`src/rtl/multi_mode_ff_bank_pkg.sv`:
```
// Shared mode encoding for the multi-mode flip-flop bank.
package ff_bank_pkg;

  typedef logic [1:0] ff_mode_t;

  localparam ff_mode_t MODE_SR = 2'b00;
  localparam ff_mode_t MODE_JK = 2'b01;
  localparam ff_mode_t MODE_D  = 2'b10;
  localparam ff_mode_t MODE_T  = 2'b11;

endpackage

```
`src/rtl/multi_mode_ff_bank_cell.sv`:
```
// One bank bit: SR/JK/D/T cell with a count-mode toggle request that beats en.
module ff_cell
  import ff_bank_pkg::*;
#(
  parameter logic RST_BIT = 1'b0
) (
  input  logic     clock,
  input  logic     reset,
  input  logic     en,
  input  ff_mode_t mode,
  input  logic     a,
  input  logic     b,
  input  logic     tog,
  output logic     q
);

  logic nxt;
  logic s_jk;
  logic r_jk;

  // JK is realised as an SR cell with S=J&~q, R=K&q; SR itself is reset-dominant.
  always_comb begin
    nxt  = q;
    s_jk = a & ~q;
    r_jk = b & q;
    case (mode)
      MODE_SR: begin
        if (b)      nxt = 1'b0;
        else if (a) nxt = 1'b1;
      end
      MODE_JK: begin
        if (r_jk)      nxt = 1'b0;
        else if (s_jk) nxt = 1'b1;
      end
      MODE_D:  nxt = a;
      default: nxt = q ^ a;
    endcase
  end

  always_ff @(posedge clock) begin
    if (!reset)   q <= RST_BIT;
    else if (tog) q <= ~q;
    else if (en)  q <= nxt;
  end

endmodule

```
`src/rtl/multi_mode_ff_bank.sv`:
```
// WIDTH-bit SR/JK/D/T flip-flop bank with up/down count mode.
// Optional sticky S=R=1 detector enabled by FF_BANK_SR_ILLEGAL_EN.
module multi_mode_ff_bank
  import ff_bank_pkg::*;
#(
  parameter int unsigned          WIDTH     = 8,
  parameter logic [WIDTH-1:0]     RESET_VAL = '0
) (
  input  logic             clock,
  input  logic             reset,
  input  logic             en,
  input  logic [1:0]       mode,
  input  logic [WIDTH-1:0] a,
  input  logic [WIDTH-1:0] b,
  input  logic             cnt_en,
  input  logic             cnt_dn,
  input  logic             clr_illegal,
  output logic [WIDTH-1:0] q,
  output logic [WIDTH-1:0] qbar,
  output logic             carry,
  output logic             sr_illegal
);

  logic [WIDTH-1:0] tog;
  logic             wrap;
  logic             cell_en;
  logic             run;

  assign cell_en = en & ~cnt_en;
  assign qbar    = ~q;

  // Bit i toggles when every lower bit is 1 (up) or 0 (down); run ends as the wrap condition.
  always_comb begin
    tog = '0;
    run = 1'b1;
    for (int unsigned i = 0; i < WIDTH; i++) begin
      tog[i] = cnt_en & run;
      run    = run & (cnt_dn ? ~q[i] : q[i]);
    end
    // A single-bit counter reports carry on every count edge in either direction.
    wrap = cnt_en & (run | (WIDTH == 1));
  end

  for (genvar i = 0; i < WIDTH; i++) begin : g_cell
    ff_cell #(
      .RST_BIT(RESET_VAL[i])
    ) u_cell (
      .clock(clock),
      .reset(reset),
      .en   (cell_en),
      .mode (mode),
      .a    (a[i]),
      .b    (b[i]),
      .tog  (tog[i]),
      .q    (q[i])
    );
  end

  always_ff @(posedge clock) begin
    if (!reset) carry <= 1'b0;
    else        carry <= wrap;
  end

`ifdef FF_BANK_SR_ILLEGAL_EN
  logic sr_hit;

  assign sr_hit = en & ~cnt_en & (mode == MODE_SR) & (|(a & b));

  always_ff @(posedge clock) begin
    if (!reset)           sr_illegal <= 1'b0;
    else if (sr_hit)      sr_illegal <= 1'b1;
    else if (clr_illegal) sr_illegal <= 1'b0;
  end
`else
  logic unused_clr_illegal;

  assign unused_clr_illegal = clr_illegal;
  assign sr_illegal         = 1'b0;
`endif

endmodule
```
`config.mk`:
```
export PLATFORM = ihp-sg13g2
export DESIGN_NAME = multi_mode_ff_bank
export DESIGN_NICKNAME = d
export VERILOG_FILES = /design/src/rtl/multi_mode_ff_bank_pkg.sv /design/src/rtl/multi_mode_ff_bank_cell.sv /design/src/rtl/multi_mode_ff_bank.sv
export SDC_FILE = /design/constraint.sdc
export NUM_CORES = 1
export LEC_CHECK = 0
export BUFFER_PORTS_ARGS = -buffer_cell sg13g2_buf_2
export CAP_MARGIN = 25
export CORE_AREA = 20 20 83 86
export CTS_CLUSTER_SIZE = 5
export DETAILED_ROUTE_END_ITERATION = 16
export DIE_AREA = 0 0 103 106
export PLACE_DENSITY_LB_ADDON = 0.25
export SYNTH_ARGS = -nofsm -noshare
export SYNTH_HDL_FRONTEND = slang
export SYNTH_HIERARCHICAL = 1
export SYNTH_SLANG_ARGS = --single-unit
```
`constraint.sdc`:
```
create_clock -name clock -period 0.8 [get_ports clock]
set_input_delay 0.08 -clock clock [delete_from_list [all_inputs] [get_ports clock]]
set_output_delay 0.08 -clock clock [all_outputs]
set_load 0.005 [all_outputs]
```
Word level (Yosys, flattened, before mapping):

Cells that the tools add are included.

* bits in registers: 9
* bits of input ports: 24
* word-level logic and storage cells: 158

* equality and inequality tests: 18
* multiplexer cells: 64
* bitwise logic cells: 50
* reductions and logical operators: 17

Operator list (count)
* $mux 1: 56
* $and 1x1->1: 32
* $ne 4x1->1 const B: 7
* $ne 4x3->1 const B: 7
* $pmux 1 s3: 8
* $reduce_and 3->1: 8
* $reduce_bool 2->1: 8
* $not 1->1: 9
* $not 8->8: 1
* $xor 1x1->1: 8
* $ne 4x2->1 const B: 1
* $ne 4x4->1 const B: 1
* $eq 2x1->1 const B: 1
* $eq 2x2->1 const B: 1
* $logic_not 2->1: 1

Depth between registers and ports, before layout:

Gate-level depths: netlist of the first run.

* depth in word-level cells: 11
* mapped depth: 6

Hierarchy:

The synthesis of the first run kept the hierarchy.

By module, submodules not included
* ff_cell: times used 8, cells an instance 11, area each 157.9 µm², seq. area each 49.0 µm²
* multi_mode_ff_bank: times used 1, cells an instance 46, area each 444.4 µm², seq. area each 49.0 µm²

Worst setup path after synthesis of the first run:

Ideal clock, no wire load.

* kind: reg2reg
* start point: reg g_cell[1].u_cell.q
* end point: reg g_cell[6].u_cell.q
* arrival time: 0.832 ns
* path slack: -0.154 ns
* stages on the path, launching flop included: 7
* period minus slack after synthesis: 0.954 ns
* cells stage by stage: dfrbpq_1 nor2b_2 a22oi_1 nor3_1 or2_1 o21ai_1 a21oi_2

* word-level cells in the longest chain between the ends: 10

Ends and longest elaborated chain
* start: declaration: RTL line multi_mode_ff_bank_cell.sv:14 `output logic q`
* start signal: assignment: RTL line multi_mode_ff_bank_cell.sv:42 `else if (tog) q <= ~q;`
* start signal: assignment: RTL line multi_mode_ff_bank_cell.sv:43 `else if (en) q <= nxt;`
* $not 1->1: RTL line multi_mode_ff_bank.sv:38 `run = run & (cnt_dn ? ~q[i] : q[i]);`
* $mux 1 (*): RTL line multi_mode_ff_bank.sv:38
* $and 1x1->1 (*) (5 in series): RTL line multi_mode_ff_bank.sv:38
* $and 1x1->1 (*): RTL line multi_mode_ff_bank.sv:37 `tog[i] = cnt_en & run;`
* net tog[6]: RTL line multi_mode_ff_bank.sv:24 `logic [WIDTH-1:0] tog;`
* $ne 4x1->1 (no line) (tied with other cells)
* $reduce_and 3->1 (no line)
* end signal: assignment: RTL line multi_mode_ff_bank_cell.sv:42
* end signal: assignment: RTL line multi_mode_ff_bank_cell.sv:43
* end: declaration: RTL line multi_mode_ff_bank_cell.sv:14

The timed path passes the listed nets; every way through them passes the cells marked *.
A chain may end at the register's enable or synchronous reset.

Worst setup path after layout of the first run:

* start point: reg g_cell[3].u_cell.q
* end point: reg g_cell[7].u_cell.q

* word-level cells in the longest chain between the ends: 9

Ends and longest elaborated chain (RTL line)
* start: declaration: multi_mode_ff_bank_cell.sv:14
* start signal: assignment: multi_mode_ff_bank_cell.sv:42
* start signal: assignment: multi_mode_ff_bank_cell.sv:43
* $not 1->1: multi_mode_ff_bank.sv:38
* $mux 1 (*): multi_mode_ff_bank.sv:38
* $and 1x1->1 (*) (4 in series): multi_mode_ff_bank.sv:38
* $and 1x1->1 (*): multi_mode_ff_bank.sv:37
* net tog[7]: multi_mode_ff_bank.sv:24
* $ne 4x1->1 (no line) (tied with other cells)
* $reduce_and 3->1 (no line)
* end signal: assignment: multi_mode_ff_bank_cell.sv:42
* end signal: assignment: multi_mode_ff_bank_cell.sv:43
* end: declaration: multi_mode_ff_bank_cell.sv:14

Marks and branches as above.

==> results of run 1 <==
## power groups by stage
stage | clock (uW) | combinational (uW) | sequential, uW
after floorplan | 0 | 205 | 698
after global placement | 0 | 421 | 685
after detailed placement | 0 | 435 | 687
after CTS | 188 | 456 | 677
after global routing | 204 | 511 | 680
final | 182 | 468 | 678
## stage by stage
| stage | setup TNS [ns] | instance area [sq um] | power [uW] | std cells | hold slack [ns] |
|---|---|---|---|---|---|
| after detailed placement | -1.03 | 2350 | 1120 | 198 | 0.297 |
| after global routing | -1.55 | 2490 | 1390 | 212 | 0.123 |
| final | -1.12 | 2490 | 1330 | 212 | 0.132 |
| after global placement | -0.804 | 2350 | 1110 | 198 | 0.284 |
| after floorplan | -0.489 | 1730 | 903 | 134 | 0.175 |
| after CTS | -1.07 | 2460 | 1320 | 208 | 0.124 |
## cell families (layout without fill, tap and decap cells)
logic type | Yosys count | after routing
compound gates | 38 | 38
xor+xnor | 9 | 9
buf+inv | 10 | 88
flops | 9 | 9
mux | 8 | 8
other cells | 10 | 10
simple gates | 50 | 50
## sequential cells by signal, summed over array words and instances, names as in the netlist
name             count
g_cell.u_cell/q      8
carry                1
## worst max-delay path, stage by stage (launching register included)
cell	delay (ns)
dfrbpq_2	0.21
nor2b_2	0.13
nand3_1	0.09
a221oi_1	0.19
or2_1	0.12
o21ai_1	0.08
a21oi_2	0.07
## cell type report
type                            instances  area share, %
Inverter                                9           1.96
Sequential cell                         9           18.0
Multi-Input combinational cell        105           47.2
Clock buffer                            3           1.09
Tie cell                               10           2.91
Clock inverter                          1          0.218
Timing Repair Buffer                   75           28.6
## cells in the final DEF, fill, tap and decap left out, types with 4 or more instances in the layout
cell type,netlist,layout
inv_1,9,10
mux2_1,8,8
tiehi,9,9
xnor2_1,9,9
dfrbpq_2,0,5
or2_1,8,8
nand2_1,15,12
buf_1,1,28
buf_8,0,5
nor2_1,14,13
a21o_1,8,8
dfrbpq_1,9,4
o21ai_1,8,8
nor2b_2,4,5
a21oi_2,8,9
a21oi_1,9,8
buf_2,0,43
## how the worst min path moves through the flow
| stage | start | endpoint | slack (ns) | depth (start not counted) |
|---|---|---|---|---|
| after floorplan | cnt_en | carry$_SDFF_PN0_ | 0.17 | 2 |
| after global placement | reset | g_cell[2].u_cell/q$_SDFFE_PN0P_ | 0.28 | 3 |
| after detailed placement | reset | g_cell[2].u_cell/q$_SDFFE_PN0P_ | 0.30 | 3 |
| after CTS | reset | g_cell[2].u_cell/q$_SDFFE_PN0P_ | 0.12 | 3 |
| after global routing | reset | g_cell[2].u_cell/q$_SDFFE_PN0P_ | 0.12 | 3 |
| final | reset | g_cell[2].u_cell/q$_SDFFE_PN0P_ | 0.13 | 3 |
## what timing repair did
action                                  4_1_cts  5_1_grt
endpoints found under the setup margin        8        9
hold endpoints to repair                      0        0
resized for setup                             7        3
setup buffers                                 6        6
pin swaps                                    12       11
## metal layers
layer   GRT usage (%)  up-vias  part of all wire, %
Metal1              -      600                    -
Metal2           16.7      474                   58
Metal3           7.50       48                   37
Metal4          0.276        0                  5.4
Metal5              0        -                    0
==> results.yml, run 1 <==
floorplanning:
  design.die.area_sq_um: 10900
  fp-row-count: 16
  core_sq_um: 3770
  start_util_pct: 45.2
  die_y_um: 106
  num_tap_cells: 0
  dieWidth_um: 103
  num_io_pins: 42
synth:
  synthCells: 134
  yosysWarnings: 11
  synth_comb_area_leader: "compound AO/OA/AOI/OAI gates"
  synth-compound-area-share_pct: 25.4
  ys_seq_area_share_pct: 25.8
  synth_simple_gate_area_share_pct: 25.1
  synthFlopType: "dfrbpq_1"
  synth_top_area_share_pct: 25.8
  syn-num-nets: 158
  synth_area_per_cell_sq_um: 12.7
  synthTopCellsByArea: "dfrbpq_1, mux2_1, xnor2_1"
  syn_area_sq_um: 1710
  synth_common_cells: "nand2_1, nor2_1"
  yosysTopAreaCell: "dfrbpq_1"
  synth_most_common_cell: "nand2_1"
  ys_types: 22
  synth-seq-cells: 9
  synthMuxAreaShare_pct: 8.50
  synth_xor_area_share_pct: 7.65
global_route:
  antenna_found_initial: 0
  grt_pass1_wl_mm: 6.85
  grtUsageTotal_pct: 5.76
  grt_pass1_vias: 1078
  grt-ovfl-total: 0
  grt_max_degree: 9
timing:
  setup_viol: 8
  relSlewSlack_pct: 90.3
  skew_ns: 0.00255
  rsz0062_at_grt: "yes"
  setup_ws_ns: -0.223
  tightest_slew_ns: 0.243
  fin_crit_ns: 1.02
  drv_fanout: 0
  period_share_pct: 128
  hold_viol_final: 0
  drv_slew: 0
  fmax_ghz: 0.977
worst_setup_path:
  worst_ep_arrival_time_ns: 1.07
  path_max_fanout: 4
  criticalPathCategory: "reg2reg"
  cp.required_ns: 0.84
  cp-endpoint: "g_cell[7].u_cell/q$_SDFFE_PN0P_"
  r2r_start: "g_cell[3].u_cell/q$_SDFFE_PN0P_"
  crit_start: "g_cell[3].u_cell/q$_SDFFE_PN0P_"
  endpoint_kind: "flip-flop"
  r2r_end: "g_cell[7].u_cell/q$_SDFFE_PN0P_"
  crit_path_start_kind: "flip-flop"
  rrSetupSlack_ns: -0.22
  r2r_cells: 6
detailed_routing:
  viasPerCell: 5.29
  metal3_length_mm: 1.67
  dr_wl_metal4_um: 245
  drt_drc_violations_left: 0
  drt_iter0_drc: 49
  via_count: 1122
  post_drt_wl_per_cell_um: 21.3
  ant_nets: 0
  routed_wl_mm: 4.51
  first_pass_iters: 4
  drt-metal2-wl_mm: 2.60
pwr:
  p_sw_uw: 348
  p_seq_share_pct: 51.0
  pwr_density_cell_nw_per_um2: 532
  p_sw_share_pct: 26.2
  p_leak_uw: 0.0942
  p_clk_share_pct: 13.7
  internal_power_uw: 981
  ir_worst_vdd_mv: 4.95
  p_comb_share_pct: 35.2
clock_tree:
  clock_path_buffers: 2
  cts_root_buffer: "buf_2"
  tritoncts: "done"
  clock-sinks: 9
  numCtsBuffers: 3
  cts_hold_buf: 0
  htree_levels: 1
  path_clk_slew_ns: 0.06
  clk_latency_ns: 0.16
worst_hold_path:
  hp-class: "in2reg"
cells_and_area:
  drive_above_1_share_pct: 36.3
  fin_nets: 237
  synthToLayoutAreaGrowth_pct: 46.1
  fin_util_pct: 66.1
  regArea_sq_um: 450
  multi_input_area_sq_um: 1180
  antenna_cells: 0
  fill_cells: 210
placement:
  dpl.hpwl_mm: 3.69
  place_congestion: 0.510
  io_buffers: 39
  preCtsSetupSlack_ns: -0.203
status:
  failed_checks: "negative setup slack"
  status: "finished with violations"
run:
  cap_violations: 0
No activity file was read; power rests on OpenSTA's default activity.
==> inputs of run 2 (changes only) <==
--- a/config.mk
+++ b/config.mk
@@ -5,12 +5,13 @@
 export SDC_FILE = /design/constraint.sdc
 export NUM_CORES = 1
 export LEC_CHECK = 0
-export BUFFER_PORTS_ARGS = -buffer_cell sg13g2_buf_2
+export ABC_AREA = 1
+export BUFFER_PORTS_ARGS = -buffer_cell sg13g2_buf_4
 export CAP_MARGIN = 25
-export CORE_AREA = 20 20 83 86
+export CORE_MARGIN = 20
+export CORE_UTILIZATION = 49
 export CTS_CLUSTER_SIZE = 5
 export DETAILED_ROUTE_END_ITERATION = 16
-export DIE_AREA = 0 0 103 106
 export PLACE_DENSITY_LB_ADDON = 0.25
 export SYNTH_ARGS = -nofsm -noshare
 export SYNTH_HDL_FRONTEND = slang
==> run 2 against run 1 <==
Effect of this change:
- the run still ends with negative setup slack unresolved
- clock skew hardly changed
- synthesized cell count is 68% higher
- combinational power is 25% higher
- sequential power is 1% lower
- hold slack better by 0.011 ns
- via count is 27% higher
- setup slack worse by 0.062 ns
- fmax is 5.7% lower
- sequential cell count stayed put
- wire length is 13% higher
- non-clock buffer count is 6 higher
- largest cell class unchanged
==> results.yml, run 2 <==
detailed_routing:
  drt_iter0_drc: 69
  viasPerCell: 4.62
  routed_wl_mm: 5.09
  via_count: 1422
  post_drt_wl_per_cell_um: 16.5
  drt_drc_violations_left: 0
  ant_nets: 0
  first_pass_iters: 4
clock_tree:
  cts_hold_buf: 0
  numCtsBuffers: 3
  clock-sinks: 9
  clock_path_buffers: 2
  path_clk_slew_ns: 0.07
  cts_root_buffer: "buf_2"
  tritoncts: "done"
  htree_levels: 1
  clk_latency_ns: 0.17
timing:
  fin_crit_ns: 1.09
  hold_viol_final: 0
  period_share_pct: 136
  fmax_ghz: 0.921
  drv_fanout: 0
  skew_ns: 0.00216
  tightest_slew_ns: 0.142
  holdWs_ns: 0.143
  rsz0062_at_grt: "yes"
  drv_slew: 0
  setup_viol: 8
  relSlewSlack_pct: 94.3
  setup_ws_ns: -0.286
global_route:
  antenna_found_initial: 0
  grt_pass1_wl_mm: 8.19
  grtUsageTotal_pct: 6.44
  grt-ovfl-total: 0
  grt_pass1_vias: 1418
  grt_max_degree: 9
cells_and_area:
  layoutNonFillerInstCount: 308
  reg.largest.list: "g_cell.u_cell/q (8), carry (1)"
  final_common_cell: "inv_1"
  fin_nets: 333
  fin_util_pct: 75.4
  antenna_cells: 0
  synthToLayoutAreaGrowth_pct: 46.3
  final_cell_mix: "inv_1, nand2_1, buf_4"
  top_register: "g_cell.u_cell/q"
  largest_register_ffs: 8
  drive_above_1_share_pct: 39.9
synth:
  yosysTopAreaCell: "dfrbpq_1"
  ys_seq_area_share_pct: 20.0
  yosysWarnings: 11
  synth_area_per_cell_sq_um: 9.81
  synth_common_cells: "inv_1, nand2_1, nand2_2"
  synthFlopType: "dfrbpq_1"
  syn-num-nets: 249
  synth_top_area_share_pct: 20.0
  syn_area_sq_um: 2210
  synthCells: 225
  ys_types: 20
  synthTopCellsByArea: "dfrbpq_1, nand2_1, nand2_2"
  synth-seq-cells: 9
floorplanning:
  num_io_pins: 42
  die_y_um: 107
  fp-row-count: 17
  core_sq_um: 4290
  design.die.area_sq_um: 11500
  num_tap_cells: 0
  start_util_pct: 51.5
  dieWidth_um: 107
status:
  failed_checks: "negative setup slack"
  status: "finished with violations"
worst_setup_path:
  crit_path_start_kind: "flip-flop"
  endpoint_kind: "flip-flop"
  path_max_fanout: 3
  criticalPathCategory: "reg2reg"
  worst_ep_arrival_time_ns: 1.14
  cp.required_ns: 0.85
placement:
  place_congestion: 0.530
  io_buffers: 39
  dpl.hpwl_mm: 4.09
  placed_cells: 300
pwr:
  pwr_density_cell_nw_per_um2: 450
  ir_worst_vdd_mv: 5.30
  p_leak_uw: 0.0854
run:
  cap_violations: 0
worst_hold_path:
  hp-class: "in2reg"
==> run 2: cell families after synthesis <==
family                    count (synthesis)  synth area share, %
xor gates and xnor gates                  3                 1.97
DFF                                       9                 20.0
other                                    10                 3.29
AOI/OAI and AO/OA                        22                 9.04
and+or+nand+nor                         119                 47.3
buffers and inverters                    62                 18.4
==> run 2: timing repair <==
item / 4_1_cts / 5_1_grt
pin swaps: 16 / 10
resized for setup: 14 / 12
setup buffers: 10 / 2
endpoints found under the setup margin: 8 / 11
==> run 2: final timing paths <==
path,startpoint,to,slack [ns],depth (start not counted)
max,g_cell[0].u_cell/q$_SDFFE_PN0P_,g_cell[6].u_cell/q$_SDFFE_PN0P_,-0.29,12
max reg2reg,g_cell[0].u_cell/q$_SDFFE_PN0P_,g_cell[6].u_cell/q$_SDFFE_PN0P_,-0.29,12
min,reset,g_cell[1].u_cell/q$_SDFFE_PN0P_,0.14,5
min reg2reg,g_cell[7].u_cell/q$_SDFFE_PN0P_,carry$_SDFF_PN0_,0.45,3
==> run 2: routing by layer <==
metal	part of all wire (%)	track usage, %	vias to the layer above	wire length [um]
Metal4	3.7	0	0	189
Metal1	-	-	805	-
Metal2	54	16.8	580	2730
Metal3	43	9.90	37	2170
Metal5	0	0	-	0
==> run 2: cell type report <==
type                    count  area [sq um]
clock buffers               3          27.2
clock inverters             1          5.44
fillers                   230          1060
inverters                  60           359
multi-input cells         144          1380
flip-flops and latches      9           445
tie cells                  10          72.6
repair buffers             81           947
==> run 2: where the power goes <==
group          internal, uW  switching, uW
clock network          78.9            119
logic                   306            281
registers               650           18.2
total                  1030            418
==> run 2: stage by stage <==
step	worst slack (ns)	total power (uW)	TNS [ns]	cell area, sq um
floorplan	-0.290	947	-0.997	2220
global placement	-0.271	1210	-1.42	3070
detailed placement	-0.314	1220	-1.67	3070
CTS	-0.288	1430	-1.43	3200
global route	-0.379	1540	-2.15	3230
finish	-0.286	1450	-1.52	3230
==> run 2: critical path: stages, from the launching register on <==
cell	delay, ns
dfrbpq_2	0.21
nand2_2	0.06
nand2_2	0.04
nand2_2	0.06
nor3_2	0.09
nand3_1	0.16
inv_1	0.10
nor2_2	0.06
nand2_2	0.04
nand2_2	0.04
nand2_2	0.03
nand2_2	0.04
nor2_2	0.04
==> inputs of run 3 (changes only) <==
--- a/config.mk
+++ b/config.mk
@@ -8,11 +8,11 @@
 export ABC_AREA = 1
 export BUFFER_PORTS_ARGS = -buffer_cell sg13g2_buf_4
 export CAP_MARGIN = 25
-export CORE_MARGIN = 20
-export CORE_UTILIZATION = 49
+export CORE_UTILIZATION = 45
 export CTS_CLUSTER_SIZE = 5
 export DETAILED_ROUTE_END_ITERATION = 16
 export PLACE_DENSITY_LB_ADDON = 0.25
+export SKIP_LAST_GASP = 1
 export SYNTH_ARGS = -nofsm -noshare
 export SYNTH_HDL_FRONTEND = slang
 export SYNTH_HIERARCHICAL = 1
==> run 3 against run 2 <==
Effect of this change:
- the run still ends with negative setup slack unresolved
- sequential share of layout area is 0.12 points lower
- total power is 3.8% higher
- hold slack better by 0.013 ns
- cell count is 0.65% higher
- clock-buffer cell count stayed put
- global-route usage is 0.34 points lower
- sequential cell count stayed put
- fmax is 0.44% lower
- die area is 3.8% lower
- register-to-register slack hardly changed
- critical path depth stayed put
- critical path type unchanged
- largest power group unchanged
==> results.yml, run 3 (synthesized netlist as in run 2, its figures left out) <==
detailed_routing:
  metal3_length_mm: 2.06
  first_pass_iters: 4
  ant_nets: 0
  post_drt_wl_per_cell_um: 16.4
  drt-metal2-wl_mm: 2.79
  via_count: 1409
  routed_wl_mm: 5.08
  drt_drc_violations_left: 0
  dr_wl_metal4_um: 233
  drt_iter0_drc: 54
  viasPerCell: 4.55
timing:
  skew_ns: 0.00476
  tightest_slew_ns: 0.157
  hold_viol_final: 0
  setup_viol: 8
  holdWs_ns: 0.156
  drv_fanout: 0
  period_share_pct: 136
  relSlewSlack_pct: 93.7
  fin_crit_ns: 1.09
  setup_ws_ns: -0.290
  fmax_ghz: 0.917
  rsz0062_at_grt: "yes"
  drv_slew: 0
pwr:
  p_clk_share_pct: 16.3
  ir_worst_vdd_mv: 8.08
  p_comb_share_pct: 39.1
  p_sw_share_pct: 26.8
  p_seq_share_pct: 44.6
  p_leak_uw: 0.111
  internal_power_uw: 1100
  p_sw_uw: 404
  pwr_density_cell_nw_per_um2: 465
floorplanning:
  num_tap_cells: 0
  die_y_um: 105
  dieWidth_um: 105
  design.die.area_sq_um: 11000
  num_io_pins: 42
  core_sq_um: 4740
  start_util_pct: 46.6
  fp-row-count: 18
cells_and_area:
  synthToLayoutAreaGrowth_pct: 47.0
  antenna_cells: 0
  final_cell_mix: "inv_1, nand2_1, buf_4"
  fin_nets: 335
  drive_above_1_share_pct: 38.1
  final_common_cell: "inv_1"
  fill_cells: 272
  top_register: "g_cell.u_cell/q"
  reg.largest.list: "g_cell.u_cell/q (8), carry (1)"
  largest_register_ffs: 8
  multi_input_area_sq_um: 1350
  layoutNonFillerInstCount: 310
  regArea_sq_um: 443
worst_setup_path:
  criticalPathCategory: "reg2reg"
  path_buf_inv: 0
  endpoint_kind: "flip-flop"
  path_cells: "nand2_2 > nand2_2 > nand2_2 > nor3_2 > nand3_1 > nor2b_2 > nor2_2 > nand2_2 > nand2_2 > nand2_2 > nand2_1 > nor2_1"
  r2r_start: "g_cell[0].u_cell/q$_SDFFE_PN0P_"
  crit_start: "g_cell[0].u_cell/q$_SDFFE_PN0P_"
  worst_ep_arrival_time_ns: 1.14
  crit_path_start_kind: "flip-flop"
  crit_family: "simple AND/OR/NAND/NOR gates"
  slowest_delay_ns: 0.21
  worst_path_most_repeated_cell: "nand2_2"
  path_max_fanout: 3
  cp.required_ns: 0.85
  slowest_stage: "dfrbpq_2"
global_route:
  top_usage_layer: "Metal2"
  antenna_found_initial: 0
  grt_max_degree: 9
  grtUsageTotal_pct: 6.11
  grt_pass1_wl_mm: 7.68
  grt_pass1_vias: 1344
  grt_util_metal3_pct: 9.22
  metal4_usage_pct: 0
  grt-ovfl-total: 0
  grt_util_metal2_pct: 16.1
placement:
  place_congestion: 0.502
  placed_cells: 303
  io_buffers: 39
  dpl.hpwl_mm: 3.93
clock_tree:
  clock-sinks: 9
  clock_path_buffers: 2
  cts_hold_buf: 0
  numCtsBuffers: 3
  clk_latency_ns: 0.16
  cts_root_buffer: "buf_4"
  htree_levels: 1
  tritoncts: "done"
  path_clk_slew_ns: 0.04
worst_hold_path:
  holdCritStartpoint: "reset"
  hp-class: "in2reg"
status:
  failed_checks: "negative setup slack"
  status: "finished with violations"
run:
  cap_violations: 0
## run 3: changes by cell type in the layout (fill, tap and decap cells not counted), sizes merged
| cell | delta |
|---|---|
| buf | +2 |
## run 3: power groups by stage
stage | sequential (uW) | clock [uW] | combinational, uW
2_1_floorplan | 692 | 0 | 256
3_3_place_gp | 678 | 0 | 526
3_5_place_dp | 678 | 0 | 532
4_1_cts | 672 | 251 | 548
5_1_grt | 676 | 264 | 649
6_report | 673 | 246 | 589
## run 3: layer usage
layer   share of wire (%)  up-vias
Metal2                 55      569
Metal1                  -      808
Metal5                  0        -
Metal4                4.6        0
Metal3                 41       32
## run 3: worst register-to-register path, stage delays in order (launching register included)
cell and delay (ns):
dfrbpq_2 0.21, nand2_2 0.06, nand2_2 0.04, nand2_2 0.05, nor3_2 0.09, nand3_1 0.17, nor2b_2 0.09, nor2_2 0.07
nand2_2 0.04, nand2_2 0.04, nand2_2 0.03, nand2_1 0.05, nor2_1 0.05
## run 3: through the flow
stage	worst slack [ns]	total power (uW)	cell area, sq um	utilization [%]	setup TNS, ns
2_1_floorplan	-0.290	947	2220	-	-0.997
3_3_place_gp	-0.243	1200	3060	64.7	-1.36
3_5_place_dp	-0.305	1210	3060	64.7	-1.65
4_1_cts	-0.295	1470	3160	66.6	-1.56
5_1_grt	-0.400	1590	3250	68.5	-2.25
6_report	-0.290	1510	3250	68.5	-1.66
## run 3: worst paths after layout
check / to / slack [ns] / depth (start not counted)
max: g_cell[7].u_cell/q$_SDFFE_PN0P_ / -0.29 / 12
min: g_cell[6].u_cell/q$_SDFFE_PN0P_ / 0.16 / 5
max reg2reg: g_cell[7].u_cell/q$_SDFFE_PN0P_ / -0.29 / 12
min reg2reg: g_cell[7].u_cell/q$_SDFFE_PN0P_ / 0.47 / 4
## run 3: layout make-up
| cell class | count | area share (%) |
|---|---|---|
| inverters | 60 | 11.1 |
| clock buffers | 3 | 1.34 |
| tie cells | 10 | 2.24 |
| flip-flops and latches | 9 | 13.6 |
| multi-input cells | 144 | 41.7 |
| repair buffers | 83 | 29.8 |
| clock inverters | 1 | 0.168 |
## run 3: what timing repair did
| item | CTS | global route |
|---|---|---|
| pin swaps | 6 | 11 |
| endpoints found under the setup margin | 8 | 9 |
| resized for setup | 3 | 21 |
| setup buffers | 4 | 4 |
